<file path="src/rtl/uc_multicycle.sv">
// Multicycle RV32I control unit: Moore FSM driving the shared-ALU datapath plus an instret counter.
// Define MC_ILLEGAL_TRAP_EN to trap unknown opcodes in a HALT state instead of skipping them.
module uc_multicycle #(
    parameter int CNT_W = 32
) (
    input  logic             clk,
    input  logic             reset,
    input  logic [6:0]       op,
    input  logic [2:0]       f3,
    input  logic             f7,
    input  logic             zero,
    output logic             pcWrite,
    output logic             adrSrc,
    output logic             memWrite,
    output logic             irWrite,
    output logic [1:0]       resSrc,
    output logic [1:0]       aluSrcA,
    output logic [1:0]       aluSrcB,
    output logic [2:0]       ALUControl,
    output logic [1:0]       inmSrc,
    output logic             regWrite,
    output logic [CNT_W-1:0] instret,
    output logic             illegal
);

    localparam logic [6:0] OP_LW  = 7'b0000011;
    localparam logic [6:0] OP_SW  = 7'b0100011;
    localparam logic [6:0] OP_R   = 7'b0110011;
    localparam logic [6:0] OP_I   = 7'b0010011;
    localparam logic [6:0] OP_BEQ = 7'b1100011;
    localparam logic [6:0] OP_JAL = 7'b1101111;

    typedef enum logic [3:0] {
        S_FETCH,
        S_DECODE,
        S_MEMADR,
        S_MEMRD,
        S_MEMWB,
        S_MEMWR,
        S_EXECR,
        S_EXECI,
        S_ALUWB,
        S_BEQ,
        S_JAL
`ifdef MC_ILLEGAL_TRAP_EN
        ,
        S_HALT
`endif
    } state_t;

    state_t           state_q, state_d;
    logic [CNT_W-1:0] instret_q, instret_d;
    logic [1:0]       alu_op;
    logic             retire;

    always_ff @(posedge clk) begin
        if (reset) begin
            state_q   <= S_FETCH;
            instret_q <= '0;
        end else begin
            state_q   <= state_d;
            instret_q <= instret_d;
        end
    end

    always_comb begin
        state_d = S_FETCH;
        case (state_q)
            S_FETCH:  state_d = S_DECODE;
            S_DECODE: begin
                case (op)
                    OP_LW, OP_SW: state_d = S_MEMADR;
                    OP_R:         state_d = S_EXECR;
                    OP_I:         state_d = S_EXECI;
                    OP_BEQ:       state_d = S_BEQ;
                    OP_JAL:       state_d = S_JAL;
`ifdef MC_ILLEGAL_TRAP_EN
                    default:      state_d = S_HALT;
`else
                    default:      state_d = S_FETCH;
`endif
                endcase
            end
            S_MEMADR: state_d = (op == OP_LW) ? S_MEMRD : S_MEMWR;
            S_MEMRD:  state_d = S_MEMWB;
            S_EXECR,
            S_EXECI,
            S_JAL:    state_d = S_ALUWB;
`ifdef MC_ILLEGAL_TRAP_EN
            S_HALT:   state_d = S_HALT;
`endif
            default:  state_d = S_FETCH;
        endcase
    end

    // Only the final state of a real instruction retires it; skipped or trapped opcodes never count.
    always_comb begin
        retire = ((state_q == S_MEMWB) || (state_q == S_MEMWR) ||
                  (state_q == S_ALUWB) || (state_q == S_BEQ)) && (state_d == S_FETCH);
        instret_d = retire ? instret_q + CNT_W'(1) : instret_q;
    end

    always_comb begin
        pcWrite  = 1'b0;
        adrSrc   = 1'b0;
        memWrite = 1'b0;
        irWrite  = 1'b0;
        resSrc   = 2'b00;
        aluSrcA  = 2'b00;
        aluSrcB  = 2'b00;
        alu_op   = 2'b00;
        regWrite = 1'b0;
        illegal  = 1'b0;
        case (state_q)
            S_FETCH: begin
                irWrite = 1'b1;
                pcWrite = 1'b1;
                aluSrcB = 2'b10;
                resSrc  = 2'b10;
            end
            S_DECODE: begin
                aluSrcA = 2'b01;
                aluSrcB = 2'b01;
            end
            S_MEMADR: begin
                aluSrcA = 2'b10;
                aluSrcB = 2'b01;
            end
            S_MEMRD:  adrSrc = 1'b1;
            S_MEMWB: begin
                resSrc   = 2'b01;
                regWrite = 1'b1;
            end
            S_MEMWR: begin
                adrSrc   = 1'b1;
                memWrite = 1'b1;
            end
            S_EXECR: begin
                aluSrcA = 2'b10;
                alu_op  = 2'b10;
            end
            S_EXECI: begin
                aluSrcA = 2'b10;
                aluSrcB = 2'b01;
                alu_op  = 2'b10;
            end
            S_ALUWB:  regWrite = 1'b1;
            S_BEQ: begin
                aluSrcA = 2'b10;
                alu_op  = 2'b01;
                pcWrite = zero;
            end
            S_JAL: begin
                aluSrcA = 2'b01;
                aluSrcB = 2'b10;
                pcWrite = 1'b1;
            end
`ifdef MC_ILLEGAL_TRAP_EN
            S_HALT:   illegal = 1'b1;
`endif
            default: ;
        endcase
    end

    // op[5] separates R-type sub from I-type addi, which has no sub form.
    always_comb begin
        ALUControl = 3'b000;
        case (alu_op)
            2'b01: ALUControl = 3'b001;
            2'b10: begin
                case (f3)
                    3'b000:  ALUControl = (op[5] & f7) ? 3'b001 : 3'b000;
                    3'b010:  ALUControl = 3'b101;
                    3'b110:  ALUControl = 3'b011;
                    3'b111:  ALUControl = 3'b010;
                    default: ALUControl = 3'b000;
                endcase
            end
            default: ALUControl = 3'b000;
        endcase
    end

    always_comb begin
        case (op)
            OP_SW:   inmSrc = 2'b01;
            OP_BEQ:  inmSrc = 2'b10;
            OP_JAL:  inmSrc = 2'b11;
            default: inmSrc = 2'b00;
        endcase
    end

    assign instret = instret_q;

endmodule

</file>
<file path="config.mk">
export PLATFORM = ihp-sg13g2
export DESIGN_NAME = uc_multicycle
export DESIGN_NICKNAME = d
export VERILOG_FILES = /design/src/rtl/uc_multicycle.sv
export SDC_FILE = /design/constraint.sdc
export NUM_CORES = 1
export LEC_CHECK = 0
export ABC_AREA = 1
export ABC_CLOCK_PERIOD_IN_PS = 1900
export BUFFER_PORTS_ARGS = -buffer_cell sg13g2_buf_2
export CAP_MARGIN = 5
export CORE_MARGIN = 22
export CORE_UTILIZATION = 38
export CTS_BUF_LIST = sg13g2_buf_8
export CTS_CLUSTER_DIAMETER = 30
export DETAILED_ROUTE_END_ITERATION = 12
export GPL_ROUTABILITY_DRIVEN = 0
export PLACE_DENSITY = 0.58
export SLEW_MARGIN = 20
export SYNTH_ARGS = -nofsm -noshare
export SYNTH_HDL_FRONTEND = slang
export SYNTH_SLANG_ARGS = --single-unit
</file>
<file path="constraint.sdc">
create_clock -name clk -period 1.9 [get_ports clk]
set_clock_uncertainty 0.1 [all_clocks]
set_input_delay 0.19 -clock clk [delete_from_list [all_inputs] [get_ports clk]]
set_output_delay 0.19 -clock clk [all_outputs]
set_load 0.005 [all_outputs]
</file>
<file path="ihp-sg13g2_excerpts/config.mk">
# Some lines of ihp-sg13g2/config.mk
# A value set with ?= is a default, which the design's own settings replace.
export DONT_USE_CELLS += \
sg13g2_lgcp_1 \
sg13g2_sighold \
sg13g2_slgcp_1 \
sg13g2_dfrbp_2
export CORE_MARGIN ?= 17.5
export PLACE_DENSITY ?= 0.65
export MIN_ROUTING_LAYER    ?= Metal2
export MAX_ROUTING_LAYER    ?= Metal5
</file>
<file path="ihp-sg13g2_excerpts/tech.lef">
# Some lines of ihp-sg13g2/lef/sg13g2_tech.lef
LAYER Metal1
  TYPE ROUTING ;
  DIRECTION HORIZONTAL ;
  PITCH 0.42 ;
  WIDTH 0.16 ;
END Metal1
LAYER Metal2
  TYPE ROUTING ;
  DIRECTION VERTICAL ;
  PITCH 0.48 ;
  WIDTH 0.20 ;
END Metal2
LAYER Metal3
  TYPE ROUTING ;
  DIRECTION HORIZONTAL ;
  PITCH 0.42 ;
  WIDTH 0.20 ;
END Metal3
LAYER Metal4
  TYPE ROUTING ;
  DIRECTION VERTICAL ;
  PITCH 0.48 ;
  WIDTH 0.20 ;
END Metal4
LAYER Metal5
  TYPE ROUTING ;
  DIRECTION HORIZONTAL ;
  PITCH 0.42 ;
  WIDTH 0.20 ;
END Metal5
# Some lines of ihp-sg13g2/lef/sg13g2_stdcell.lef
SITE CoreSite
  CLASS CORE ;
  SIZE 0.48 BY 3.78 ;
END CoreSite
</file>
<file path="ihp-sg13g2_excerpts/setRC.tcl">
# Some lines of ihp-sg13g2/setRC.tcl
# kohm/um and pF/um, for estimates until the routed wires are extracted.
set_layer_rc -layer Metal2 -resistance 2.53519E-03 -capacitance 1.69121E-04
set_layer_rc -layer Metal3 -resistance 1.54329E-03 -capacitance 1.82832E-04
set_layer_rc -layer Metal4 -resistance 6.31424E-04 -capacitance 1.66454E-04
set_layer_rc -layer Metal5 -resistance 6.84051E-04 -capacitance 8.57431E-05
set_wire_rc -signal -resistance 2.07259E-03 -capacitance 1.73072E-04
set_wire_rc -clock -resistance 2.48603E-03 -capacitance 1.44812E-04
</file>
<file path="ihp-sg13g2_excerpts/cells.lib">
/* Parts of the Liberty data used for synthesis and timing (excerpt, values as in the source). It
   holds, for a selection of cell families, the type with the most instances after synthesis (run
   1). Some cells of the worst setup path after layout (run 1) are included. Delay tables are given
   for some arcs of that path, cut to the rows and columns near its slews and loads. Other cells,
   attributes and tables are omitted. */
/* ihp-sg13g2/lib/sg13g2_stdcell_typ_1p20V_25C.lib */
library (sg13g2_stdcell_typ_1p20V_25C) {
  delay_model : table_lookup;
  capacitive_load_unit (1,pf);
  leakage_power_unit : "1pW";
  time_unit : "1ns";
  voltage_unit : "1V";
  nom_temperature : 25;
  nom_voltage : 1.2;
  operating_conditions (sg13g2_stdcell_typ_1p20V_25C) {
    process : 1;
    temperature : 25;
    voltage : 1.2;
  }
  lu_table_template (TIMING_DELAY_7x7ds1) {
    variable_1 : input_net_transition;
    variable_2 : total_output_net_capacitance;
  }
  cell (sg13g2_dfrbpq_1) {
    area : 48.9888;
    cell_leakage_power : 510.516;
    pin (Q) {
      direction : "output";
      function : "IQ";
      max_capacitance : 0.3;
      timing () {
        related_pin : "CLK";
        timing_sense : non_unate;
        timing_type : rising_edge;
        cell_rise (TIMING_DELAY_7x7ds1) {
          index_1 ("0.0186, 0.0966");
          index_2 ("0.001, 0.0234, 0.039");
          values ( \
            "0.156312, 0.221556, 0.264872", \
            "0.193883, 0.259702, 0.303134" \
          );
        }
      }
    }
    pin (CLK) {
      direction : "input";
      capacitance : 0.00276968;
      rise_capacitance : 0.00296935;
      fall_capacitance : 0.00253673;
    }
    pin (D) {
      direction : "input";
      capacitance : 0.00141962;
      rise_capacitance : 0.00140953;
      fall_capacitance : 0.00142972;
    }
    pin (RESET_B) {
      direction : "input";
      capacitance : 0.00508666;
      rise_capacitance : 0.00509659;
      fall_capacitance : 0.00507838;
    }
    ff (IQ,IQN) {
      clear : "RESET_B'";
      clocked_on : "CLK";
      next_state : "D";
    }
  }
  cell (sg13g2_inv_1) {
    area : 5.4432;
    cell_leakage_power : 63.0032;
    pin (Y) {
      direction : "output";
      function : "!(A)";
      max_capacitance : 0.3;
    }
    pin (A) {
      direction : "input";
      capacitance : 0.00286745;
      rise_capacitance : 0.0029192;
      fall_capacitance : 0.00281571;
    }
  }
  cell (sg13g2_nand2_1) {
    area : 7.2576;
    cell_leakage_power : 81.2456;
    pin (Y) {
      direction : "output";
      function : "!(A*B)";
      max_capacitance : 0.3;
    }
    pin (A) {
      direction : "input";
      capacitance : 0.00288593;
      rise_capacitance : 0.00292764;
      fall_capacitance : 0.00284422;
    }
    pin (B) {
      direction : "input";
      capacitance : 0.00297812;
      rise_capacitance : 0.00309603;
      fall_capacitance : 0.0028602;
    }
  }
  cell (sg13g2_nand3_1) {
    area : 9.072;
    pin (Y) {
      direction : "output";
      function : "!(A*B*C)";
      max_capacitance : 0.3;
      timing () {
        related_pin : "A";
        timing_sense : negative_unate;
        timing_type : combinational;
        cell_fall (TIMING_DELAY_7x7ds1) {
          index_1 ("0.0186, 0.0966, 0.174, 0.3294");
          index_2 ("0.001, 0.0234");
          values ( \
            "0.0439296, 0.180243", \
            "0.0694206, 0.217081", \
            "0.0856332, 0.252329", \
            "0.108146, 0.311207" \
          );
        }
      }
    }
    pin (A) {
      direction : "input";
      capacitance : 0.00287977;
      rise_capacitance : 0.00291574;
      fall_capacitance : 0.0028438;
    }
    pin (B) {
      direction : "input";
      capacitance : 0.00300949;
      rise_capacitance : 0.00311491;
      fall_capacitance : 0.00290407;
    }
    pin (C) {
      direction : "input";
      capacitance : 0.00297917;
      rise_capacitance : 0.00310025;
      fall_capacitance : 0.00285809;
    }
  }
  cell (sg13g2_nor2_1) {
    area : 7.2576;
    cell_leakage_power : 82.9235;
    pin (Y) {
      direction : "output";
      function : "!(A+B)";
      max_capacitance : 0.3;
    }
    pin (A) {
      direction : "input";
      capacitance : 0.00304068;
      rise_capacitance : 0.00301218;
      fall_capacitance : 0.00306918;
    }
    pin (B) {
      direction : "input";
      capacitance : 0.00291906;
      rise_capacitance : 0.00299277;
      fall_capacitance : 0.00284534;
    }
  }
  cell (sg13g2_nor2b_2) {
    area : 12.7008;
    pin (Y) {
      direction : "output";
      function : "!(A+!B_N)";
      max_capacitance : 0.6;
      timing () {
        related_pin : "B_N";
        timing_sense : positive_unate;
        timing_type : combinational;
        cell_rise (TIMING_DELAY_7x7ds1) {
          index_1 ("0.0186, 0.0966");
          index_2 ("0.001, 0.0468, 0.078");
          values ( \
            "0.0785573, 0.213982, 0.30378", \
            "0.116584, 0.252127, 0.34221" \
          );
        }
      }
    }
    pin (A) {
      direction : "input";
      capacitance : 0.00567165;
      rise_capacitance : 0.00582798;
      fall_capacitance : 0.00551533;
    }
    pin (B_N) {
      direction : "input";
      capacitance : 0.00268047;
      rise_capacitance : 0.00272502;
      fall_capacitance : 0.00263592;
    }
  }
  cell (sg13g2_nor3_2) {
    area : 16.3296;
    pin (Y) {
      direction : "output";
      function : "!(A+B+C)";
      max_capacitance : 0.6;
      timing () {
        related_pin : "C";
        timing_sense : negative_unate;
        timing_type : combinational;
        cell_rise (TIMING_DELAY_7x7ds1) {
          index_1 ("0.0186, 0.0966, 0.174, 0.3294, 0.6408");
          index_2 ("0.001, 0.0468, 0.078");
          values ( \
            "0.0462979, 0.253526, 0.390759", \
            "0.0695274, 0.282839, 0.420789", \
            "0.0837911, 0.313448, 0.451341", \
            "0.103388, 0.372808, 0.514885", \
            "0.131708, 0.469908, 0.631673" \
          );
        }
      }
    }
    pin (A) {
      direction : "input";
      capacitance : 0.00575969;
      rise_capacitance : 0.00569391;
      fall_capacitance : 0.00582547;
    }
    pin (B) {
      direction : "input";
      capacitance : 0.0057518;
      rise_capacitance : 0.00575015;
      fall_capacitance : 0.00575344;
    }
    pin (C) {
      direction : "input";
      capacitance : 0.00557185;
      rise_capacitance : 0.00574315;
      fall_capacitance : 0.00540054;
    }
  }
}
</file>
Yosys cells after proc, flatten, opt, wreduce, memory -nomap -nowiden
Cells that the tools add are included.
- $add $sub $neg: 1
- multipliers: 0
- divide/modulo/power cells: 0
- $lt $le $gt $ge: 0
- eq/ne operators: 21
- shifts and indexed selects: 0
- mux-type cells: 16
- bitwise gates (word level): 1
- reductions and logical operators: 16
- operators by type and width (kind ; number):
    $pmux W4 S5 ; 2
    $add A32 B1 Y32 const B ; 1
    $eq A4 B3 Y1 const B ; 4
    $pmux W2 S2 ; 4
    $eq A7 B6 Y1 const B ; 2
    $eq A7 B7 Y1 const B ; 2
    $eq A4 B4 Y1 const B ; 3
    $pmux W3 S4 ; 1
    $reduce_or A2 Y1 ; 6
    $eq A4 B2 Y1 const B ; 2
    $logic_not A4 Y1 ; 2
    $eq A7 B2 Y1 const B ; 1
    $eq A7 B5 Y1 const B ; 1
    $eq A3 B3 Y1 const B ; 2
    $pmux W2 S3 ; 1
    $pmux W3 S2 ; 1
    $reduce_or A3 Y1 ; 2
    $mux W1 ; 5
    $eq A4 B1 Y1 const B ; 1
    $reduce_or A4 Y1 ; 1
    $eq A3 B2 Y1 const B ; 1
    $logic_not A3 Y1 ; 1
    $logic_or A1 B1 Y1 ; 3
    $mux W3 ; 1
    5 further kinds ; 5
- register bits: 36
- latch bits: 0
- memory bits (writable): 0
- bits in read-only memories: 0
- input port bits: 14
- output and inout port bits: 49
- logic and storage cells: 57
- memories: 0

Longest topological paths before layout
Gate-level depths: netlist (run 1).
- depth in word-level cells: 6
- gate-level depth with buffers: 12
- mapped depth without buffers: 12

Worst setup path before layout (run 1)
OpenSTA, ideal clock, no wires.
- path type: register -> register
- start: reg instret_q[0], in the netlist instret[0]
- end: reg instret_q[25], in the netlist instret[25]
- library setup time: 0.119 ns
- data arrival time: 1.398 ns
- data required time: 1.681 ns
- setup slack: 0.283 ns
- stages on the path, launching flop included: 10
- buffers on the path: 0
- clock period less this slack: 1.617 ns
- cells stage by stage: dfrbpq_1 nand3_1 nor3_2 nand4_1 nor3_2 nand4_1 nor3_2 nand3_1 nand2b_2 nor2b_2
- cells in the longest elaborated chain, start to end: 1
- ends and longest elaborated chain (element ; line ; source):
    start, declared ; 52 ; logic [CNT_W-1:0] instret_q, instret_d;
    start signal, assigned ; 62 ; instret_q <= instret_d;
    $add A32 B1 Y32 ; 100 ; instret_d = retire ? instret_q + CNT_W'(1) : instret_q;
No other way between the ends.
A chain may end at the register's enable or synchronous reset.

Worst setup path after layout (run 1)
Ends and elaborated chain as after synthesis.

The excerpt's cells in the synthesized netlist (run 1)
- cells by type (library cell ; number ; area (sq um)):
    nor2_1 ; 50 ; 362.9
    inv_1 ; 43 ; 234.1
    dfrbpq_1 ; 36 ; 1763.6
    nand2_1 ; 30 ; 217.7
    nand3_1 ; 9 ; 81.6
    nor3_2 ; 3 ; 49.0
    nor2b_2 ; 1 ; 12.7
    other types (17) ; 86 ; 811.0
    all cells ; 258 ; 3532.6

Slew, load and delay along the final worst setup path (run 1)
With extracted wires. A load is pins plus wire; the timer also models wire resistance, so a delay can differ from the table's value at that load.
- path type: register -> register
- launch clock arrival: 0.1690 ns
- arcs (library cell ; pins ; transitions ; wire delay to the input (ns) ; slew at the input (ns) ; fanout ; load (pF) ; arc delay (ns) ; output arrival (ns)):
    dfrbpq_1 ; CLK->Q ; rise->rise ; 0.0000 ; 0.0252 ; 5 ; 0.0180 ; 0.2091 ; 0.3781
    nand3_1 ; A->Y ; rise->fall ; 0.0002 ; 0.0810 ; 3 ; 0.0162 ; 0.1629 ; 0.5412
    nor3_2 ; C->Y ; fall->rise ; 0.0002 ; 0.1571 ; 4 ; 0.0166 ; 0.1576 ; 0.6989
    nand4_1 ; A->Y ; rise->fall ; 0.0002 ; 0.1493 ; 2 ; 0.0111 ; 0.1840 ; 0.8831
    nor3_2 ; C->Y ; fall->rise ; 0.0001 ; 0.1647 ; 2 ; 0.0067 ; 0.1102 ; 0.9934
    nand4_1 ; A->Y ; rise->fall ; 0.0000 ; 0.0975 ; 3 ; 0.0146 ; 0.1962 ; 1.1896
    nor3_2 ; C->Y ; fall->rise ; 0.0002 ; 0.1922 ; 5 ; 0.0209 ; 0.1877 ; 1.3775
    nand3_1 ; A->Y ; rise->fall ; 0.0003 ; 0.1784 ; 2 ; 0.0095 ; 0.1501 ; 1.5279
    nand2b_2 ; B->Y ; fall->rise ; 0.0000 ; 0.1247 ; 1 ; 0.0033 ; 0.0469 ; 1.5748
    nor2b_2 ; B_N->Y ; rise->rise ; 0.0000 ; 0.0369 ; 1 ; 0.0025 ; 0.0919 ; 1.6667
- data arrival time: 1.6667 ns
- data required time: 1.8531 ns
- setup slack: 0.1864 ns

==> impl_summary.md, run 1 <==
STA
The hold violation total from the final report is 0. The post-route clock period utilization is 90.2%. The setup TNS after final layout is 0 ps. The top achievable clock speed is 0.584 GHz.

The number of max-fanout violations in the final report is 0. Setup repair after global routing left no endpoint under its margin. The worst pin sits at a relative slew slack of 92.3%. The final setup violation count is 0. The number of max-slew violations in the final report was 0. For the finished layout, the period the worst path requires is 1710 ps. For the pin with the worst max-slew slack, the measured transition is 193 ps.

Critical path
STA classifies the critical path endpoint as a register. At the worst endpoint, the required time is 1850 ps. Together, buffers and inverters on the worst path number 0.

STA classifies the critical path startpoint as a register. The critical path in this run is classified as reg2reg. The cell that appears most often on the critical path is sg13g2_nor3_2.

The kind of cell with the highest combined delay along the critical path is simple AND/OR/NAND/NOR gates. In this run the worst path has a maximum fanout of 5. Data arrives at the worst endpoint at 1670 ps. The cell with the largest stage delay on the worst path is sg13g2_dfrbpq_1.

The logic depth of the worst path, buffers included is 9. The largest incremental delay on the critical path is 210 ps. The worst reg2reg path depth is 9.

The signal on the critical path passes through nand3_1, nor3_2, nand4_1, nor3_2, nand4_1, nor3_2, nand3_1, nand2b_2, nor2b_2.

Synthesis
Among all flip-flop cells after synthesis, the most frequent one is sg13g2_dfrbpq_1. The post-synthesis mux area share is 0%. The share of synthesized area in the top cell type comes to 49.9%. Each instance of the synthesized netlist takes up on average 13.7 um2.

The library cell with the highest instance count after synthesis is sg13g2_nor2_1. Of the total synthesized cell area, the portion taken by AND, OR, NAND and NOR gates is 37.2%. By area the synthesized netlist is led by sg13g2_dfrbpq_1 (50%), sg13g2_nor2_1 (10%), sg13g2_nor3_1 (9.5%). The number of standard cells after synthesis is 258.

Of the total synthesized cell area, the portion taken by XOR and XNOR cells is 0.411%. Synthesis inferred 36 register bits. The compound-cell area share of the yosys netlist is 4.21%. By count the netlist is led by sg13g2_nor2_1 (50), sg13g2_inv_1 (43), sg13g2_nor3_1 (37), sg13g2_dfrbpq_1 (36), sg13g2_nand2_1 (30). For this run, the number of Yosys warnings is 1. The area of the mapped netlist is 3530 um2. Synthesis instantiated 24 different standard cells from the library. Summed over all instances, the cell type with the most area after synthesis is sg13g2_dfrbpq_1. Sequential cells were found to cover 49.9% of the synthesized design area. The dominant combinational cell family by area after synthesis is simple AND/OR/NAND/NOR gates.

Route
The iteration-0 DRC count of the detailed router is 135. The detailed-route wire length per cell is 20.1 um. The count of TritonRoute iterations in the first routing pass is 4. The via count is 1815. The routed length on Metal4 is 101 um. The number of vias per cell is 4.91. The Metal3 wirelength from detailed routing is 3230 um. In the routed design, unresolved DRC markers number 0. After detailed routing, the total wire length is 7430 um.

Once detail routing completed, the nets flagged for antenna violations numbered 0. After detailed routing, the wire length on Metal2 is 4100 um.

Hold path
The number of stages on the worst hold path is 2. The classification of the worst-slack hold path is in2reg.

Cells and area
The count of inserted antenna diode cells is 0. The fraction of layout cells with a size suffix above 1 is 20.8%. The area added between synthesis and finish is 30.3%. In the final layout, the multi-input gates occupy 1480 um2.

The register cell area after layout is 1760 um2. The net count of the finished layout is 382. The number of filler cells placed in the layout is 555. After the flow finishes, the layout carries non-filler instances totaling 370.

Floorplanning
The floorplan row count is 25. The I/O pin total is 63. From left edge to right edge, the die measures 140 um. The die footprint is 19700 um2. In this run the standard cell core region covers 9070 um2. The vertical die dimension is 140 um. For this configuration, the core starts out at a cell density of 38.9%. The flow inserted 0 tap cells.

Power
Power spread over the standard cell area amounts to 358 nW/um2. The worst voltage drop across the vdd grid is 0.00220 V. The leakage component of the power is 0.295 uW.

GRT
The total overflow left after global routing is 0. The number of global-route vias before repair was 1914. The all-layer global routing usage is 5.46%. The number of antenna violations at the first check in global routing is 0. The wire length of the first global-routing pass is 11800 um. The maximum number of pins on one net before global-route repair is 9.

Placed design
The cell total after placement is 355. The HPWL after detailed placement is 6130 um. Buffers placed on the I/O ports in this run total 61.

Clock network
Clock-pin slew was measured on the worst setup and hold paths at 30 ps. The number of buffers on the longest clock path is 2. The H-tree depth is 3. The root buffer cell chosen for the clock tree is sg13g2_buf_8.

For the worst-skew pair, the clock arrives at the later sink with an insertion delay of 170 ps. The clock sink total is 36. The number of buffers created by CTS is 9. The number of buffers inserted by hold repair at cts is 0. TritonCTS built the clock tree.

Run
The total of max-cap violations is 0.

Outcome
The run finished with clean final reports.
==> final cells by class <==
type	count	share of cell area [%]
sequential	36	38.3
multi-input combinational	171	32.2
timing repair buffer	70	13.4
tie	37	5.83
inverter	43	5.08
clock buffer	9	4.61
clock inverter	4	0.473
==> cells by family (layout without fill, tap and decap cells) <==
family,after synthesis,in the layout
buffers and inverters,49,126
DFF,36,36
xor gates and xnor gates,1,1
other,2,37
and+or+nand+nor,154,154
AOI/OAI and AO/OA,16,16
==> cells in the final DEF, fill, tap and decap left out <==
master and count:
sg13g2_inv_1 47, sg13g2_nand3_1 9, sg13g2_nor2_2 1, sg13g2_buf_2 61
sg13g2_a21oi_1 10, sg13g2_nand2b_2 1, sg13g2_nor4_1 3, sg13g2_nand3b_1 1
sg13g2_dfrbpq_1 36, sg13g2_tiehi 36, sg13g2_and2_1 2, sg13g2_tielo 1
sg13g2_nand2b_1 1, sg13g2_nor2b_1 5, sg13g2_nor2b_2 2, sg13g2_nor2_1 49
sg13g2_and3_1 3, sg13g2_nor3_2 3, sg13g2_nor3_1 37, sg13g2_or2_1 1
sg13g2_nand4_1 6, sg13g2_a21o_1 1, sg13g2_o21ai_1 5, sg13g2_xnor2_1 1
sg13g2_buf_8 9, sg13g2_buf_1 9, sg13g2_nand2_1 30
==> state kept, by name, summed over array words and instances, names as in the netlist <==
| signal | cells |
|---|---|
| instret | 32 |
| state_q | 4 |
==> timing repair <==
item | CTS | global route
endpoints found under the setup margin | 0 | 2
resized for setup | 0 | 2
setup buffers | 0 | 2
==> worst register-to-register path: stages, from the launching register on <==
cell             delay, ps
sg13g2_dfrbpq_1        210
sg13g2_nand3_1         160
sg13g2_nor3_2          160
sg13g2_nand4_1         180
sg13g2_nor3_2          110
sg13g2_nand4_1         200
sg13g2_nor3_2          190
sg13g2_nand3_1         150
sg13g2_nand2b_2         50
sg13g2_nor2b_2          90
==> metrics by stage <==
step | hold WS, ps | power, uW | instance area [um2] | util (%) | worst slack [ps]
floorplan | 171 | 1070 | 3790 | - | 283
CTS | 78.4 | 1660 | 4580 | 50.5 | 168
finish | 80.7 | 1650 | 4600 | 50.7 | 186
detailed placement | 189 | 1090 | 4350 | 47.9 | 179
global placement | 179 | 1090 | 4350 | 47.9 | 219
global route | 81.7 | 1700 | 4600 | 50.7 | 1.32
==> final timing paths <==
| kind | startpoint | endpoint | slack (ps) |
|---|---|---|---|
| max | instret[0]$_SDFFE_PP0P_ | instret[25]$_SDFFE_PP0P_ | 190 |
| min reg2reg | instret[31]$_SDFFE_PP0P_ | instret[31]$_SDFFE_PP0P_ | 190 |
| max reg2reg | instret[0]$_SDFFE_PP0P_ | instret[25]$_SDFFE_PP0P_ | 190 |
| min | reset | instret[14]$_SDFFE_PP0P_ | 80 |
==> layer usage <==
layer,GRT usage [%],vias up,part of all wire [%]
Metal1,-,1040,-
Metal2,13.9,763,55
Metal3,8.59,12,43
Metal4,0,0,1.4
Metal5,0,-,0
==> where the power goes <==
group	internal, uW	switching [uW]
Clock	353	210
Combinational	18.8	33.7
Sequential	1030	1.82
No activity file was read; power rests on OpenSTA's default activity.
==> inputs of run 2 (changes only) <==
Settings changed: CORE_MARGIN 22 to 24.
==> run 2 against run 1 <==
Non-clock buffer count is 5 higher. Final area is 0.83% higher. Sequential power hardly changed. Critical path depth stayed put. Combinational power is 1% higher. Total power is 0.19% lower. Die area is 5.8% higher. Critical endpoint unchanged. Largest power group unchanged.
==> impl_summary.md, run 2 (synthesis results as in run 1) <==
Route
The count of TritonRoute iterations in the first routing pass is 4. The routed design has 7560 um of wire. The iteration-0 DRC count of the detailed router is 96. The final route contains 1842 vias. In the routed design, unresolved DRC markers number 0. The detailed-route wire length per cell is 20.2 um. The number of vias per cell is 4.91. Once detail routing completed, the nets flagged for antenna violations numbered 0.

STA
Of the available clock period, the critical path in the final layout requires 97.0%. In the post-route analysis, the smallest setup slack over all paths is 57.7 ps. The number of max-fanout violations in the final report is 0. The number of max-slew violations in the final report is 0. In this run the tightest slew margin relative to its limit is 91.8%. Setup repair after global routing could not meet its margin everywhere. The minimum hold slack is 112 ps. At the pin with the least slew margin, the transition time is 206 ps. Setup violations remaining at the end of the flow were counted as 0. The final critical-path required period is 1840 ps.

The hold violation total from the final report came to 0. The top achievable clock speed is 0.543 GHz.

Placed design
The cell total after placement is 354. The setup slack after placement is 75.9 ps. The HPWL after detailed placement is 6230 um. The port buffer count is 61.

Floorplanning
Across the placement rows, the number of tap cells is 0. The die covers 20900 um2. The floorplan row count is 24. The area of the placeable core is 8710 um2.

From left edge to right edge, the die measures 144 um. 63 I/O pins were placed. Once the floorplan was initialized, standard cells occupied 40.6% of the core.

The vertical die dimension is 144 um.

Critical path
The critical path launch point type is a register. The endpoint of the worst-slack reg-to-reg timing path is instret[25]$_SDFFE_PP0P_. The class of the most critical setup path is reg2reg. The required time of the critical path is 1850 ps. The largest single stage delay on the critical path is 250 ps. The sort of element at the end of the critical path is a register. The startpoint of the worst setup timing path is instret[1]$_SDFFE_PP0P_. The setup check on the worst reg-to-reg path leaves a slack of 60 ps. Of all nets on the critical path, the largest fanout is 5. The cell with the largest stage delay on the worst path is sg13g2_nand4_1.

In this run the critical register-to-register path is launched from instret[1]$_SDFFE_PP0P_. The critical path goes through nand3_1, nor3_2, nand4_1, nor3_2, nand4_1, nor3_2, nand3_1, nand2b_2, nor2b_2. Counting cells, the worst reg-to-reg path comes to 9.

At the worst endpoint, the arrival time is 1790 ps. Counting stages on the worst path, the most repeated cell is sg13g2_nor3_2. The critical path ends at instret[25]$_SDFFE_PP0P_.

Clock network
The insertion delay to the later sink of the worst-skew pair is 170 ps. For this design, the CTS-stage hold fixing added 0 buffers. The clock edge transition at the registers on the reported setup and hold paths is 30 ps.

The cell sitting at the root of the clock tree is a sg13g2_buf_8. The longest clock path from root to sink contains 2 buffers. The H-tree depth is 3. The number of buffers created by CTS is 9. The clock tree from TritonCTS is built. The clock sink total is 36.

GRT
The number of global-route vias before repair is 1896. The maximum number of pins on one net before global-route repair is 9. The wire length of the first global-routing pass is 11800 um. Global routing used 5.00% of the available tracks.

The total congestion overflow after global routing is 0. The number of antenna violations at the first check in global routing is 0.

Cells and area
After the flow finishes, the layout carries non-filler instances totaling 375. The count of nets after finishing is 387. The count of inserted antenna diode cells is 0.

The flip-flop count of the largest register, all copies and words added is 32. From synthesis to final layout, the design area changed by 31.4%. After filler insertion, the fill cell instance count of the layout stands at 533. The leading cell type in the layout, fill and taps excluded is sg13g2_buf_2.

The fraction of layout cells with a size suffix above 1 is 20.8%. In the layout the commonest cells are sg13g2_buf_2 (61), sg13g2_nor2_1 (48), sg13g2_inv_1 (47).

Hold path
The min-delay analysis places its worst path in the category in2reg. Along the worst hold path, the cell count comes to 2.

Power
Sequential cells burn 62.7% of the power. Power spread over the standard cell area amounts to 354 nW/um2. In this run the power spent charging and discharging nets is 242 uW. The part of the power in combinational logic is 3.2%. The clock network accounts for 34.1% of the total power. The power after layout is 1640 uW. Net switching is 14.7% of the power. The leakage component of the power is 0.268 uW. Internal power comes to 1400 uW.

The worst voltage drop across the vdd grid is 0.00270 V.

Outcome
The run finished with clean final reports.

Run
The total of max-cap violations is 0.
==> run 2: cell types whose count changed in the layout (fill, tap and decap cells not counted), sizes merged <==
cell  before  now
buf       79   84
==> run 2: repair_timing <==
item / 4_1_cts / 5_1_grt
setup buffers: 0 / 8
endpoints found under the setup margin: 0 / 5
gates resized for setup: 0 / 3
==> run 2: power groups by stage <==
| stage | registers [uW] | clock network, uW | logic (uW) |
|---|---|---|---|
| after floorplan | 1040 | 0 | 28.9 |
| after global placement | 1040 | 0 | 52.7 |
| after detailed placement | 1040 | 0 | 52.9 |
| after CTS | 1030 | 572 | 53.1 |
| after global routing | 1030 | 607 | 61.0 |
| final | 1030 | 560 | 53.0 |
==> run 2: per-stage QoR <==
stage / util, % / setup TNS, ps / cell area, um2
2_1_floorplan: - / 0 / 3790
3_3_place_gp: 49.8 / 0 / 4340
3_5_place_dp: 49.8 / 0 / 4340
4_1_cts: 52.5 / 0 / 4570
5_1_grt: 53.3 / -98.4 / 4640
6_report: 53.3 / 0 / 4640
==> run 2: worst min path at each step <==
stage	start	endpoint
finish	reset	instret[3]$_SDFFE_PP0P_
detailed placement	instret[31]$_SDFFE_PP0P_	instret[31]$_SDFFE_PP0P_
CTS	reset	instret[3]$_SDFFE_PP0P_
global placement	instret[31]$_SDFFE_PP0P_	instret[31]$_SDFFE_PP0P_
global route	reset	instret[3]$_SDFFE_PP0P_
floorplan	instret[31]$_SDFFE_PP0P_	instret[31]$_SDFFE_PP0P_
==> run 2: routing by layer <==
layer	track usage, %	wire (um)	vias up
Metal1	-	-	1050
Metal2	12.6	4300	774
Metal3	7.92	3190	18
Metal4	0	79	0
Metal5	0	0	-
==> run 2: layout make-up <==
class / instances / area [um2] / area share (%)
tie: 37 / 269 / 5.79
clock inverter: 4 / 21.8 / 0.469
inverter: 43 / 234 / 5.04
clock buffer: 9 / 212 / 4.57
sequential: 36 / 1770 / 38.0
timing repair buffer: 75 / 655 / 14.1
multi-input combinational: 171 / 1480 / 32.0
==> run 2: worst max-delay path: cells and delay by family (launching register included) <==
kind,cells,cell delay (ps)
and+or+nand+nor,9,1430
DFF,1,210
==> inputs of run 3 (changes only) <==
Settings changed: ABC_CLOCK_PERIOD_IN_PS 1900 to 1950.
Clock period 1.9 ns to 1.95 ns, I/O delays scaled along.
==> run 3 against run 2 <==
Count of clock-buffer cells in the layout unchanged. Sequential share of layout area increased by 0.46 points. Setup slack improved by 110 ps. Utilization decreased by 0.69 points. Sequential power about the same. Combinational power decreased by 2%. Routed wire length decreased by 0.21%. Final area decreased by 1.3%. Global-route usage increased by 0.066 points. Total power decreased by 2.5%. Sequential cell count unchanged. Largest power group unchanged. Highest routed layer unchanged.
==> impl_summary.md, run 3 (synthesis results as in run 1) <==
Outcome
The run finished with clean final reports.

Clock network
The insertion delay to the later sink of the worst-skew pair is 170 ps. The number of buffers on the longest clock path is 2. Clock-pin slew was measured on the worst setup and hold paths at 30 ps. Buffers inserted to repair hold after CTS numbered 0.

The H-tree generated during clock tree synthesis spans 3 levels. After clock tree synthesis, the repair step resized 0 gates. The buffer type at the clock tree root is sg13g2_buf_8.

Counting every sink on the clock net gives 36. The number of setup buffers added after CTS is 0. The clock tree from TritonCTS is built. The number of buffers created by CTS is 9.

GRT
Entering global routing, the biggest net connects 9 pins. The number of antenna violations at the first check in global routing came to 0. The all-layer global routing usage is 5.07%.

The wire length of the first global-routing pass is 11700 um. The number of global-route vias before repair is 1860. The total congestion overflow after global routing is 0.

Floorplanning
The floorplan step defined a die boundary enclosing 20900 um2. The I/O pin total is 63. Once the floorplan was initialized, standard cells occupied 40.6% of the core.

The core region is 8710 um2. The floorplan has 24 rows. From left edge to right edge, the die measures 144 um.

The vertical die dimension is 144 um. The tap cell count is 0.

Route
The pre-antenna-repair detailed-routing pass consisted of 4 iterations. For this block, the initial DRC count from the detailed router was 99. Dividing the detail-routed wire length by the instance count gives 20.5 um. After detailed routing, the total wire length is 7550 um. The via count is 1808.

The antenna violation net count after detailed routing is 0. After detailed routing, the number of remaining DRC violations is 0. The number of vias per cell is 4.91.

Power
The power share of the clock group is 34.1%. The power density over cell area is 350 nW/um2. Across the VDD grid, the largest voltage drop is 0.00301 V. Net switching is 14.8% of the power. The power after layout is 1600 uW. In this run, the combinational gates consume 3.3% of the power. The switching power of the nets is 236 uW. Of the total power, registers draw 62.7%. The internal power of the cells is 1370 uW.

For this design the static power due to leakage is 0.273 uW.

Critical path
Data arrives at the worst endpoint at 1740 ps. The setup path with the least slack is of type reg2reg. The startpoint of the worst setup timing path is instret[1]$_SDFFE_PP0P_. The startpoint identified for the worst register-to-register timing path is instret[1]$_SDFFE_PP0P_.

Across all register-to-register paths, the minimum setup slack is 170 ps. STA puts the critical path data required time at 1900 ps. Counting cells, the worst reg-to-reg path comes to 9. The endpoint identified for the worst register-to-register timing path is instret[25]$_SDFFE_PP0P_.

The worst setup path endpoint is instret[25]$_SDFFE_PP0P_. The sort of element at the end of the critical path is a register. STA classifies the critical path startpoint as a register. In this run the worst path has a maximum fanout of 5.

Cells and area
Leaving out fill and tap cells, the most frequent cells in the layout are sg13g2_buf_2 (61), sg13g2_nor2_1 (50), sg13g2_inv_1 (47). The finished cells cover 4580 um2. The area of the multi-input gates is 1480 um2. At the end of the flow the core is filled with cells to 52.6%. The register cell area after layout is 1760 um2. The leading cell type in the layout, fill and taps excluded is sg13g2_buf_2. The flip-flop count of the largest register, all copies and words added is 32.

In the final layout, the share of cells above drive strength 1 is 20.4%. The number of filler cells placed in the layout is 529. The count of inserted antenna diode cells is 0.

At the end of the flow, the number of nets in the layout was 380. The area added between synthesis and finish is 29.7%.

STA
The worst-case headroom to the max-slew limit is 92.1%. Derived from the worst setup path, the maximum achievable clock frequency is 0.561 GHz. The minimum hold slack is 178 ps. The number of max-slew violations in the final report is 0. Setup repair after global routing left no endpoint under its margin. The actual transition at the worst max-transition pin is 199 ps. The final setup violation count is 0. The hold violation total from the final report is 0. Adding up every negative setup slack in the final design gives 0 ps. The number of max-fanout violations in the final report was 0. The final critical-path required period is 1780 ps. The post-route clock period utilization is 91.5%.

Run
The total of max-cap violations is 0.

Hold path
The worst hold path belongs to the class in2reg.

Placed design
The HPWL after detailed placement is 6280 um. In this run the cell area measured after placement is 4350 um2. The port buffer count is 61.
==> run 3: cell types whose count changed in the layout (fill, tap and decap cells not counted), sizes merged <==
cell / change
buf: -7
==> run 3: worst min path at each step <==
stage / from / endpoint / slack (ps) / cells past startpoint
final: op[3] / state_q[0]$_SDFF_PP0_ / 180 / 4
after floorplan: instret[31]$_SDFFE_PP0P_ / instret[31]$_SDFFE_PP0P_ / 170 / 1
after global placement: instret[31]$_SDFFE_PP0P_ / instret[31]$_SDFFE_PP0P_ / 180 / 1
after detailed placement: instret[31]$_SDFFE_PP0P_ / instret[31]$_SDFFE_PP0P_ / 190 / 1
after CTS: op[3] / state_q[0]$_SDFF_PP0_ / 170 / 4
after global routing: op[2] / state_q[0]$_SDFF_PP0_ / 180 / 4
==> run 3: through the flow <==
step	cells	worst slack, ps
finish	368	166
global route	368	0.961
CTS	368	184
detailed placement	355	186
global placement	355	223
floorplan	293	333
==> run 3: worst max-delay path, cell delays in order, from the launching register on <==
cell and delay (ps):
sg13g2_dfrbpq_1 210, sg13g2_nand3_1 180, sg13g2_nor3_2 190, sg13g2_nand4_1 170, sg13g2_nor3_2 160, sg13g2_nand4_1 200
sg13g2_nor3_2 180, sg13g2_nand3_1 140, sg13g2_nand2b_2 50, sg13g2_nor2b_2 90
==> run 3: area by class of cell <==
type                            count  share of cell area, %
Inverter                           43                   5.11
Tie cell                           37                   5.86
Timing Repair Buffer               68                   13.2
Clock buffer                        9                   4.63
Multi-Input combinational cell    171                   32.2
Sequential cell                    36                   38.5
Clock inverter                      4                  0.475
==> run 3: metal layers <==
metal / GRT usage [%] / routed length [um] / share of wire (%) / vias up
Metal1: - / - / - / 1031
Metal2: 12.7 / 4130 / 55 / 763
Metal3: 7.94 / 3280 / 43 / 14
Metal4: 0.193 / 144 / 1.9 / 0
Metal5: 0 / 0 / 0 / -
==> run 3: power groups by stage <==
stage | registers (uW) | clock network [uW] | logic [uW]
detailed placement | 1010 | 0 | 52.1
global route | 1000 | 592 | 59.8
global placement | 1010 | 0 | 51.7
floorplan | 1010 | 0 | 28.1
finish | 1000 | 546 | 52.2
CTS | 1000 | 561 | 52.3
